This design was run with a modified .lib file in place of the original IHP SG13G2 PDK's. Gate delays, capacitances and power were changed (see the excerpt below), so these are not the results of the original IHP SG13G2. The PDK's .lef, .gds and wire RC files are unchanged.

==> config.mk <==
export PLATFORM = ihp-sg13g2
export DESIGN_NAME = spi_slave_shifter
export DESIGN_NICKNAME = d
export VERILOG_FILES = /design/src/rtl/spi_slave_shifter_pkg.sv /design/src/rtl/spi_sync.sv /design/src/rtl/spi_slave_shifter.sv
export SDC_FILE = /design/constraint.sdc
export NUM_CORES = 1
export LEC_CHECK = 0
export ABC_AREA = 0
export CAP_MARGIN = 20
export CELL_PAD_IN_SITES_DETAIL_PLACEMENT = 1
export CELL_PAD_IN_SITES_GLOBAL_PLACEMENT = 1
export CORE_MARGIN = 24
export CORE_UTILIZATION = 50
export DETAILED_ROUTE_END_ITERATION = 16
export DONT_BUFFER_PORTS = 1
export HOLD_SLACK_MARGIN = 0.06
export LIB_FILES = /design/modified/sg13g2_stdcell_typ_1p20V_25C.lib
export MAX_ROUTING_LAYER = Metal4
export PLACE_DENSITY = 0.91
export SYNTH_ARGS = -nofsm -noshare
export SYNTH_HDL_FRONTEND = slang
export SYNTH_SLANG_ARGS = --single-unit
==> constraint.sdc <==
create_clock -name clk -period 0.9 [get_ports clk]
set_input_delay 0.18 -clock clk [delete_from_list [all_inputs] [get_ports clk]]
set_output_delay 0.18 -clock clk [all_outputs]
set_load 0.05 [all_outputs]
==> src/rtl/spi_slave_shifter_pkg.sv <==
// Shared SPI-path definitions.
// Holds the FSM encoding and default byte width.
package spi_slave_shifter_pkg;

  localparam int SPI_DATA_WIDTH_DEF = 8;

  typedef enum logic [1:0] {
    IDLE  = 2'd0,
    LOAD  = 2'd1,
    SHIFT = 2'd2,
    GAP   = 2'd3
  } spi_state_t;

endpackage

==> src/rtl/spi_sync.sv <==
// Multi-flop synchronizer for one asynchronous SPI line.
// Exposes the last two stages so the parent can detect edges.
module spi_sync #(
  parameter int   SYNC_STAGES = 2,
  parameter logic RST_VAL     = 1'b0
) (
  input  logic clk,
  input  logic rst,
  input  logic d,
  output logic q,
  output logic q_d
);

  logic [SYNC_STAGES-1:0] stg;

  always_ff @(posedge clk or negedge rst) begin
    if (!rst) begin
      stg <= {SYNC_STAGES{RST_VAL}};
    end else begin
      stg <= {stg[SYNC_STAGES-2:0], d};
    end
  end

  assign q   = stg[SYNC_STAGES-2];
  assign q_d = stg[SYNC_STAGES-1];

endmodule

==> src/rtl/spi_slave_shifter.sv <==
// SPI mode-0 slave byte shifter.
// Receives on mosi, transmits data_in on miso, one byte per LOAD.
module spi_slave_shifter
  import spi_slave_shifter_pkg::*;
#(
  parameter int SPI_DATA_WIDTH = SPI_DATA_WIDTH_DEF,
  parameter int SYNC_STAGES    = 2
) (
  input  logic                      clk,
  input  logic                      rst,
  input  logic                      sclk,
  input  logic                      cs,
  input  logic                      mosi,
  output logic                      miso,
  input  logic [SPI_DATA_WIDTH-1:0] data_in,
  output logic                      ready,
  output logic                      flag_start,
  output logic [SPI_DATA_WIDTH-1:0] data_out,
  output logic                      rx_valid
);

  localparam int CW = $clog2(SPI_DATA_WIDTH);
  localparam logic [CW-1:0] LAST = CW'(SPI_DATA_WIDTH - 1);

  logic sclk_q, sclk_qd;
  logic cs_q, cs_qd;
  logic mosi_q, mosi_unused;

  spi_sync #(.SYNC_STAGES(SYNC_STAGES), .RST_VAL(1'b0)) u_sync_sclk (
    .clk (clk),
    .rst (rst),
    .d   (sclk),
    .q   (sclk_q),
    .q_d (sclk_qd)
  );

  spi_sync #(.SYNC_STAGES(SYNC_STAGES), .RST_VAL(1'b1)) u_sync_cs (
    .clk (clk),
    .rst (rst),
    .d   (cs),
    .q   (cs_q),
    .q_d (cs_qd)
  );

  spi_sync #(.SYNC_STAGES(SYNC_STAGES), .RST_VAL(1'b0)) u_sync_mosi (
    .clk (clk),
    .rst (rst),
    .d   (mosi),
    .q   (mosi_q),
    .q_d (mosi_unused)
  );

  logic sclk_rise, sclk_fall, cs_rise, cs_fall;

  assign sclk_rise = sclk_q & ~sclk_qd;
  assign sclk_fall = ~sclk_q & sclk_qd;
  assign cs_rise   = cs_q & ~cs_qd;
  assign cs_fall   = ~cs_q & cs_qd;

  spi_state_t                state;
  logic [SPI_DATA_WIDTH-1:0] tx;
  logic [SPI_DATA_WIDTH-1:0] rx;
  logic [SPI_DATA_WIDTH-1:0] rx_next;
  logic [CW-1:0]             cnt;

  assign rx_next = {rx[SPI_DATA_WIDTH-2:0], mosi_q};

  always_ff @(posedge clk or negedge rst) begin
    if (!rst) begin
      state      <= IDLE;
      tx         <= '0;
      rx         <= '0;
      cnt        <= '0;
      miso       <= 1'b0;
      ready      <= 1'b1;
      flag_start <= 1'b0;
      rx_valid   <= 1'b0;
      data_out   <= '0;
    end else begin
      flag_start <= 1'b0;
      rx_valid   <= 1'b0;
      unique case (state)
        IDLE: begin
          ready <= 1'b1;
          miso  <= 1'b0;
          if (cs_fall) begin
            flag_start <= 1'b1;
            state      <= LOAD;
          end
        end
        LOAD: begin
          if (cs_rise) begin
            ready <= 1'b1;
            miso  <= 1'b0;
            state <= IDLE;
          end else begin
            tx    <= data_in;
            miso  <= data_in[SPI_DATA_WIDTH-1];
            cnt   <= LAST;
            ready <= 1'b0;
            state <= SHIFT;
          end
        end
        SHIFT: begin
          // cs rise wins over any sclk edge seen in the same clk
          if (cs_rise) begin
            ready <= 1'b1;
            miso  <= 1'b0;
            state <= IDLE;
          end else if (sclk_rise) begin
            rx <= rx_next;
            if (cnt == '0) begin
              data_out <= rx_next;
              rx_valid <= 1'b1;
              ready    <= 1'b1;
              state    <= GAP;
            end else begin
              cnt <= cnt - 1'b1;
            end
          end else if (sclk_fall) begin
            tx   <= {tx[SPI_DATA_WIDTH-2:0], 1'b0};
            miso <= tx[SPI_DATA_WIDTH-2];
          end
        end
        GAP: begin
          if (cs_q) begin
            miso  <= 1'b0;
            state <= IDLE;
          end else if (sclk_fall) begin
            state <= LOAD;
          end
        end
        default: state <= IDLE;
      endcase
    end
  end

endmodule

==> ihp-sg13g2_excerpts/config.mk <==
# From ihp-sg13g2/config.mk (excerpt)
# The design's config.mk overrides what is set with ?=.
export DONT_USE_CELLS += \
sg13g2_lgcp_1 \
sg13g2_sighold \
sg13g2_slgcp_1 \
sg13g2_dfrbp_2
export MIN_ROUTING_LAYER    ?= Metal2
export MAX_ROUTING_LAYER    ?= Metal5
==> ihp-sg13g2_excerpts/tech.lef <==
# From ihp-sg13g2/lef/sg13g2_tech.lef (excerpt)
LAYER Metal1
  TYPE ROUTING ;
  DIRECTION HORIZONTAL ;
  PITCH 0.42 ;
  WIDTH 0.16 ;
END Metal1
LAYER Metal2
  TYPE ROUTING ;
  DIRECTION VERTICAL ;
  PITCH 0.48 ;
  WIDTH 0.20 ;
END Metal2
LAYER Metal3
  TYPE ROUTING ;
  DIRECTION HORIZONTAL ;
  PITCH 0.42 ;
  WIDTH 0.20 ;
END Metal3
LAYER Metal4
  TYPE ROUTING ;
  DIRECTION VERTICAL ;
  PITCH 0.48 ;
  WIDTH 0.20 ;
END Metal4
LAYER Metal5
  TYPE ROUTING ;
  DIRECTION HORIZONTAL ;
  PITCH 0.42 ;
  WIDTH 0.20 ;
END Metal5
# From ihp-sg13g2/lef/sg13g2_stdcell.lef (excerpt)
SITE CoreSite
  CLASS CORE ;
  SIZE 0.48 BY 3.78 ;
END CoreSite
==> ihp-sg13g2_excerpts/setRC.tcl <==
# From ihp-sg13g2/setRC.tcl (excerpt)
# kohm/um and pF/um, for estimates until the routed wires are extracted.
set_layer_rc -layer Metal2 -resistance 2.53519E-03 -capacitance 1.69121E-04
set_layer_rc -layer Metal3 -resistance 1.54329E-03 -capacitance 1.82832E-04
set_layer_rc -layer Metal4 -resistance 6.31424E-04 -capacitance 1.66454E-04
set_layer_rc -layer Metal5 -resistance 6.84051E-04 -capacitance 8.57431E-05
set_wire_rc -signal -resistance 2.07259E-03 -capacitance 1.73072E-04
set_wire_rc -clock -resistance 2.48603E-03 -capacitance 1.44812E-04
==> ihp-sg13g2_excerpts/modified/cells.lib <==
/* Modified .lib (not the original IHP SG13G2 values) */
/* Excerpt of the modified library that the flow read. It holds, for a selection of cell families,
   the type with the most instances after synthesis. It also covers part of the worst setup path
   after layout. Delay tables are given for some arcs of that path, cut to the rows and columns near
   its slews and loads. Of an arc's conditions, only those that set its delay on the path are kept.
   The other tables are samples, cut to their first index points. Everything else is left out. */
/* /design/modified/sg13g2_stdcell_typ_1p20V_25C.lib (modified) */
library (sg13g2_stdcell_typ_1p20V_25C) {
  delay_model : table_lookup;
  capacitive_load_unit (1,pf);
  leakage_power_unit : "1pW";
  time_unit : "1ns";
  voltage_unit : "1V";
  nom_voltage : 1.2;
  power_lut_template (POWER_7x7ds1) {
    variable_1 : input_transition_time;
    variable_2 : total_output_net_capacitance;
  }
  lu_table_template (TIMING_DELAY_7x7ds1) {
    variable_1 : input_net_transition;
    variable_2 : total_output_net_capacitance;
  }
  power_lut_template (passive_POWER_7x1ds1) {
    variable_1 : input_transition_time;
  }
  cell (sg13g2_a21oi_1) {
    area : 9.072;
    cell_leakage_power : 207.203;
    pin (Y) {
      direction : "output";
      function : "!((A1*A2)+B1)";
      timing () {
        related_pin : "A1";
        timing_sense : negative_unate;
        timing_type : combinational;
        cell_rise (TIMING_DELAY_7x7ds1) {
          index_1 ("0.0186, 0.0966, 0.174");
          index_2 ("0.001, 0.0234, 0.039");
          values ( \
            "0.0342444, 0.130453, 0.196177", \
            "0.0530329, 0.154148, 0.220182", \
            "0.0633177, 0.17407, 0.240944" \
          );
        }
      }
    }
    pin (A1) {
      direction : "input";
      capacitance : 0.00319476;
    }
    pin (A2) {
      direction : "input";
      capacitance : 0.00323246;
    }
    pin (B1) {
      direction : "input";
      capacitance : 0.00305099;
    }
  }
  cell (sg13g2_and2_1) {
    area : 9.072;
    cell_leakage_power : 180.269;
    pin (X) {
      direction : "output";
      function : "(A*B)";
      timing () {
        related_pin : "A";
        timing_sense : positive_unate;
        timing_type : combinational;
        cell_rise (TIMING_DELAY_7x7ds1) {
          index_1 ("0.0186, 0.0966");
          index_2 ("0.001, 0.0234");
          values ( \
            "0.0616567, 0.125626", \
            "0.0915931, 0.156468" \
          );
        }
      }
    }
    pin (A) {
      direction : "input";
      capacitance : 0.00269511;
    }
    pin (B) {
      direction : "input";
      capacitance : 0.00268829;
    }
  }
  cell (sg13g2_buf_2) {
    area : 9.072;
    pin (X) {
      direction : "output";
      function : "A";
      timing () {
        related_pin : "A";
        timing_sense : positive_unate;
        timing_type : combinational;
        cell_fall (TIMING_DELAY_7x7ds1) {
          index_1 ("0.0966, 0.174");
          index_2 ("0.001, 0.0468, 0.078");
          values ( \
            "0.0924623, 0.152142, 0.185603", \
            "0.115123, 0.176612, 0.210219" \
          );
        }
      }
    }
    pin (A) {
      direction : "input";
      capacitance : 0.00301215;
    }
  }
  cell (sg13g2_buf_4) {
    area : 14.5152;
    cell_leakage_power : 576.875;
    pin (X) {
      direction : "output";
      function : "A";
    }
    pin (A) {
      direction : "input";
      capacitance : 0.00425747;
    }
  }
  cell (sg13g2_dfrbpq_1) {
    area : 48.9888;
    cell_leakage_power : 612.619;
    pin (Q) {
      direction : "output";
      function : "IQ";
      timing () {
        related_pin : "CLK";
        timing_sense : non_unate;
        timing_type : rising_edge;
        cell_fall (TIMING_DELAY_7x7ds1) {
          index_1 ("0.0186, 0.0966, 0.174");
          index_2 ("0.001, 0.0234");
          values ( \
            "0.0987424, 0.133836", \
            "0.122812, 0.157986", \
            "0.138993, 0.174148" \
          );
        }
      }
    }
    pin (CLK) {
      direction : "input";
      capacitance : 0.0034898;
      internal_power () {
        rise_power (passive_POWER_7x1ds1) {
          index_1 ("0.0186, 0.0966");
          values ( \
            "0.0138085, 0.0133256" \
          );
        }
      }
    }
    pin (D) {
      direction : "input";
      capacitance : 0.00178872;
    }
    pin (RESET_B) {
      direction : "input";
      capacitance : 0.00640919;
    }
    ff (IQ,IQN) {
      clear : "RESET_B'";
      clocked_on : "CLK";
      next_state : "D";
    }
  }
  cell (sg13g2_inv_1) {
    area : 5.4432;
    cell_leakage_power : 96.3949;
    pin (Y) {
      direction : "output";
      function : "!(A)";
      timing () {
        related_pin : "A";
        timing_sense : negative_unate;
        timing_type : combinational;
        cell_rise (TIMING_DELAY_7x7ds1) {
          index_1 ("0.0186, 0.0966, 0.174");
          index_2 ("0.001, 0.0234");
          values ( \
            "0.020976, 0.0865948", \
            "0.0406301, 0.129927", \
            "0.0504485, 0.164251" \
          );
        }
      }
    }
    pin (A) {
      direction : "input";
      capacitance : 0.00298215;
    }
  }
  cell (sg13g2_mux2_1) {
    area : 18.144;
    cell_leakage_power : 396.606;
    pin (X) {
      direction : "output";
      function : "(!S*A0)+(S*A1)";
      timing () {
        related_pin : "S";
        timing_sense : negative_unate;
        timing_type : combinational;
        when : "(A0 * !A1)";
        cell_rise (TIMING_DELAY_7x7ds1) {
          index_1 ("0.0186, 0.0966, 0.174");
          index_2 ("0.001, 0.0234");
          values ( \
            "0.0832046, 0.133059", \
            "0.107181, 0.15711", \
            "0.122093, 0.172003" \
          );
        }
      }
      internal_power () {
        related_pin : "S";
        rise_power (POWER_7x7ds1) {
          index_1 ("0.0186, 0.0966, 0.174");
          index_2 ("0.001, 0.0234, 0.039");
          values ( \
            "0.0114367, 0.0119163, 0.0119509", \
            "0.0113216, 0.0117769, 0.0118505", \
            "0.0112823, 0.0116484, 0.011726" \
          );
        }
      }
    }
    pin (A0) {
      direction : "input";
      capacitance : 0.00330885;
    }
    pin (A1) {
      direction : "input";
      capacitance : 0.00343269;
    }
    pin (S) {
      direction : "input";
      capacitance : 0.00600987;
    }
  }
  cell (sg13g2_nand2b_2) {
    area : 14.5152;
    pin (Y) {
      direction : "output";
      function : "!(!A_N*B)";
      timing () {
        related_pin : "A_N";
        timing_sense : positive_unate;
        timing_type : combinational;
        cell_fall (TIMING_DELAY_7x7ds1) {
          index_1 ("0.0186, 0.0966");
          index_2 ("0.001, 0.0468, 0.078");
          values ( \
            "0.0808451, 0.180704, 0.244775", \
            "0.117492, 0.217566, 0.28172" \
          );
        }
      }
    }
    pin (A_N) {
      direction : "input";
      capacitance : 0.00252963;
    }
    pin (B) {
      direction : "input";
      capacitance : 0.00645801;
    }
  }
  cell (sg13g2_nand3_1) {
    area : 9.072;
    pin (Y) {
      direction : "output";
      function : "!(A*B*C)";
      timing () {
        related_pin : "A";
        timing_sense : negative_unate;
        timing_type : combinational;
        cell_fall (TIMING_DELAY_7x7ds1) {
          index_1 ("0.0966, 0.174");
          index_2 ("0.001, 0.0234");
          values ( \
            "0.0666438, 0.208398", \
            "0.0822079, 0.242236" \
          );
        }
      }
    }
    pin (A) {
      direction : "input";
      capacitance : 0.00331174;
    }
    pin (B) {
      direction : "input";
      capacitance : 0.00346091;
    }
    pin (C) {
      direction : "input";
      capacitance : 0.00342605;
    }
  }
  cell (sg13g2_nand3b_1) {
    area : 12.7008;
    cell_leakage_power : 127.798;
    pin (Y) {
      direction : "output";
      function : "!(!A_N*B*C)";
    }
    pin (A_N) {
      direction : "input";
      capacitance : 0.00255594;
    }
    pin (B) {
      direction : "input";
      capacitance : 0.00341905;
    }
    pin (C) {
      direction : "input";
      capacitance : 0.00343832;
    }
  }
  cell (sg13g2_nor2_1) {
    area : 7.2576;
    cell_leakage_power : 134.336;
    pin (Y) {
      direction : "output";
      function : "!(A+B)";
    }
    pin (A) {
      direction : "input";
      capacitance : 0.003588;
    }
    pin (B) {
      direction : "input";
      capacitance : 0.00344449;
    }
  }
  cell (sg13g2_nor4_2) {
    area : 21.7728;
    pin (Y) {
      direction : "output";
      function : "!(A+B+C+D)";
      timing () {
        related_pin : "D";
        timing_sense : negative_unate;
        timing_type : combinational;
        cell_rise (TIMING_DELAY_7x7ds1) {
          index_1 ("0.0186, 0.0966, 0.174");
          index_2 ("0.001, 0.0468");
          values ( \
            "0.0466994, 0.254935", \
            "0.0649029, 0.274148", \
            "0.0783075, 0.294627" \
          );
        }
      }
    }
    pin (A) {
      direction : "input";
      capacitance : 0.00679548;
    }
    pin (B) {
      direction : "input";
      capacitance : 0.00674625;
    }
    pin (C) {
      direction : "input";
      capacitance : 0.00669303;
    }
    pin (D) {
      direction : "input";
      capacitance : 0.00653008;
    }
  }
  cell (sg13g2_o21ai_1) {
    area : 9.072;
    cell_leakage_power : 110.177;
    pin (Y) {
      direction : "output";
      function : "!((A1+A2)*B1)";
      timing () {
        related_pin : "A1";
        timing_sense : negative_unate;
        timing_type : combinational;
        cell_rise (TIMING_DELAY_7x7ds1) {
          index_1 ("0.0186, 0.0966");
          index_2 ("0.001, 0.0234");
          values ( \
            "0.0380997, 0.127467", \
            "0.0543485, 0.145938" \
          );
        }
      }
      internal_power () {
        related_pin : "B1";
        rise_power (POWER_7x7ds1) {
          index_1 ("0.0186, 0.0966");
          index_2 ("0.001, 0.0234");
          values ( \
            "0.00139817, 0.00182217", \
            "0.00127155, 0.00162731" \
          );
        }
      }
    }
    pin (A1) {
      direction : "input";
      capacitance : 0.00330412;
    }
    pin (A2) {
      direction : "input";
      capacitance : 0.00327379;
    }
    pin (B1) {
      direction : "input";
      capacitance : 0.00314544;
    }
  }
  cell (sg13g2_or2_1) {
    area : 9.072;
    cell_leakage_power : 134.427;
    pin (X) {
      direction : "output";
      function : "(A+B)";
      timing () {
        related_pin : "A";
        timing_sense : positive_unate;
        timing_type : combinational;
        cell_rise (TIMING_DELAY_7x7ds1) {
          index_1 ("0.0186, 0.0966");
          index_2 ("0.001, 0.0234, 0.039");
          values ( \
            "0.0529847, 0.115001, 0.155828", \
            "0.0879186, 0.150426, 0.191303" \
          );
        }
      }
    }
    pin (A) {
      direction : "input";
      capacitance : 0.0025675;
    }
    pin (B) {
      direction : "input";
      capacitance : 0.002389;
    }
  }
}
# results with the modified .lib
# == Use of the excerpt's cells after synthesis ==
# synth_cells_by_type
lib_cell,count,total_area_um2
dfrbpq_1,36,1763.6
mux2_1,26,471.7
o21ai_1,11,99.8
inv_1,8,43.5
a21oi_1,6,54.4
nor2_1,6,43.5
buf_4,2,29.0
nand3b_1,2,25.4
and2_1,2,18.1
nand3_1,2,18.1
nor4_2,1,21.8
nand2b_2,1,14.5
or2_1,1,9.1
types not in the excerpt (10),17,183.2
all cells,121,2795.9

# == Cell delays on the worst setup path of the routed design ==
# Loads are pin plus wire capacitance. Wire resistance can move a delay away from a plain table lookup.
# layout_launch
kind,flip-flop to flip-flop
launch_clock_arrival_ns,0.2192
# layout_path_arcs
lib_cell,pins,edges,input_wire_delay_ns,input_transition_ns,fanout,load_pF,cell_delay_ns,t_out_ns
dfrbpq_1,CLK -> Q,rise -> fall,0.0000,0.0451,2,0.0079,0.1177,0.3369
nand2b_2,A_N -> Y,fall -> fall,0.0001,0.0212,4,0.0234,0.1307,0.4677
nor4_2,D -> Y,fall -> rise,0.0002,0.0800,2,0.0099,0.1016,0.5696
nand3_1,A -> Y,rise -> fall,0.0000,0.1086,2,0.0111,0.1342,0.7038
buf_2,A -> X,fall -> fall,0.0001,0.1166,8,0.0554,0.1673,0.8712
mux2_1,S -> X,fall -> rise,0.0005,0.0897,1,0.0046,0.1131,0.9848
# layout_path_end
arrival_ns,0.9848
t_required_ns,1.0399
slack_ns,0.0550

# results with the modified .lib
==> summary.md <==
| Metric | Value |
|---|---|
| WP data required | 1.04 ns |
| CTS tree | done |
| Critical path class | reg -> reg |
| Slowest stage delay, CP | 0.17 ns |
| Die Height | 123 µm |
| Number of antenna-violating nets in the routed design | 0 |
| Period minus WS final | 0.845 ns |
| Starting Density | 52.3% |
| FMAX | 1180 MHz |
| Clock transition at path regs | 0.05 ns |
| Synth Cell Area | 2800 µm² |
| Worst path slowest cell | buf_2 |
| Unique masters post-synth | 23 |
| Slew margin rel. | 89.1% |
| Row cnt | 19 |
| ANT cells | 0 |
| Mean routed wirelength per cell | 31.3 µm |
| Worst r2r src | u_sync_sclk.stg[1] |
| Area Growth Syn to Fin | 8.37% |
| TNS Setup | 0 ns |
| Tot GR Track Use | 6.07% |
| Pin count of the biggest net entering global routing | 37 |
| H-tree levels | 3 |
| First-pass GRT wire length | 7140 µm |
| DRT Pass-1 Iters | 4 |
| Data arrival, critical path | 0.98 ns |
| Max FO, Critical Path | 8 |
| Most frequent cells after synthesis | 36 x dfrbpq_1, 26 x mux2_1, 11 x o21ai_1, 8 x inv_1 |
| Outcome | finished, final reports clean |
| Worst Tran Pin Value | 0.273 ns |
| Area of the multi-input gates | 936 µm² |
| Worst-Skew Late Latency | 0.22 ns |
| # setup viols final | 0 |
| Vias in the first global route | 1,012 |
| Warning count from the yosys run | 1 |
| Fill count | 316 |
| Critical Path Start Type | flip-flop |
| Layout Skew | 0.00661 ns |
| DRC | 0 |
| Leakage | 0.215 µW |
| Pins over their fanout limit | 0 |
| Metal4 wire len | 39 µm |
| Postcts setup bufs | 0 |
| Metal3 Wirelength | 1830 µm |
| Endpoints failing hold | 0 |
| Synthesized Nets | 134 |
| Seq/Total Area, Yosys | 63.1% |
| Final wirelength | 4410 µm |
| Global route overflow | 0 |
| Register area | 1760 µm² |
| Crit. End Element | flip-flop |
| VDD IR max | 0.0180 V |
| PortBufs | 0 |
| Clk sinks | 36 |
| Cts bufs inserted | 9 |
| CTS root buf | buf_4 |
| Post-cts sizing count | 0 |
| Nets | 152 |
| Number of top-level pins | 25 |
| Iteration-0 DRC Markers | 98 |
| PwrDens | 1640 nW/µm² |
| Cells after Synth | 121 |
| Cell family with most CP delay | simple AND/OR/NAND/NOR gates |
| DIE AREA | 15,100 µm² |
| Main synth FF type | dfrbpq_1 |
| Yosys reg bits | 36 |
| Hold Crit Class | in -> async |
| Worst setup path start | u_sync_sclk.stg[1] |
| Tapcells inserted | 0 |
| Initial antenna violation count | 0 |
| Count leader, synth | dfrbpq_1 |
| Post-synth top area cell | dfrbpq_1 |
| Hold slack | 0.0259 ns |
| Max clock buf depth | 2 |
| Core Footprint | 5340 µm² |
| Hpwl dp | 3260 µm |
| Critical path, cell by cell | nand2b_2 -> nor4_2 -> nand3_1 -> buf_2 -> mux2_1 |
| Post-synth top area share | 63.1% |
| Post-CTS Hold Buffers | 5 |
| Final period util | 93.9% |
| RSZ-0062 raised after global routing | no |
| Syn avg cell area | 23.1 µm² |
| # Max-Cap Violations | 0 |
| Share of cells above drive strength 1 | 12.8% |
| Vias per Instance | 6.68 |
| Die W | 123 µm |
| Largest cells by area after synthesis | dfrbpq_1 63%, mux2_1 17%, o21ai_1 3.6%, a21oi_1 1.9%, inv_1 1.6% |
| Fin. max-slew vios | 0 |
| Placer congestion estimate | 0.601 |
| Buf/Inv on CP | 1 |
| Routed vias | 942 |
| Wl on Metal2 | 2540 µm |
## report_power, final
part / switching [µW] / total (µW) / internal [µW]
Clock: 423 / 789 / 366
Sequential: 254 / 3600 / 3350
Combinational: 259 / 590 / 331
Total: 937 / 4980 / 4040
## worst paths after layout
path | endpoint | slack, ns | depth (start not counted)
max | data_out[2] | 0.06 | 5
min | u_sync_sclk.stg[1] | 0.03 | 0
max reg2reg | data_out[2] | 0.06 | 5
min reg2reg | u_sync_sclk.stg[1] | 0.15 | 0
max in group asynchronous | rx_valid | 0.85 | 0
min in group clk | tx[1] | 0.11 | 3
## area by class of cell
| class | count | area share, % |
|---|---|---|
| clock buffers | 13 | 5.51 |
| inverters | 8 | 1.44 |
| multi-input cells | 74 | 30.9 |
| flip-flops and latches | 36 | 58.2 |
| repair buffers | 10 | 3.95 |
## flip-flops by register name, summed over array words and instances (netlist names)
signal	cells
cnt	3
data_out	8
flag_start	1
miso	1
ready	1
rx	7
rx_valid	1
state	2
tx	7
u_sync_cs.stg	2
u_sync_mosi.stg	1
u_sync_sclk.stg	2
## cell families after synthesis
| kind of cell | share of synthesized area, % |
|---|---|
| compound gates | 6.75 |
| buf+inv | 3.44 |
| flops | 63.1 |
| mux | 16.9 |
| simple gates | 9.86 |
## stage by stage
| step | std cells | power [µW] | cell area (µm²) | setup WS [ns] | util [%] |
|---|---|---|---|---|---|
| after floorplan | 121 | 4090 | 2800 | 0.158 | - |
| after global placement | 123 | 4160 | 2780 | 0.116 | 52.1 |
| after detailed placement | 123 | 4220 | 2780 | 0.0734 | 52.1 |
| after CTS | 141 | 5010 | 3030 | 0.0589 | 56.7 |
| after global routing | 141 | 5170 | 3030 | 0.00450 | 56.7 |
| final | 141 | 4980 | 3030 | 0.0551 | 56.7 |
## layer usage
metal   track usage, %  share of wire [%]  vias up
Metal3            6.11                 41       12
Metal4               0               0.88        0
Metal2            12.1                 58      442
Metal1               -                  -      488
Metal5               -                  0        -
## placed cells by master, fill, tap and decap left out, types with 4 or more instances in the layout
cell,instances
dfrbpq_1,36
buf_4,9
buf_1,4
nor2b_1,4
dlygate4sd3_1,5
nor2_1,6
buf_2,5
mux2_1,26
a21oi_1,6
o21ai_1,11
inv_1,8
(Power assumes the default switching activity.)
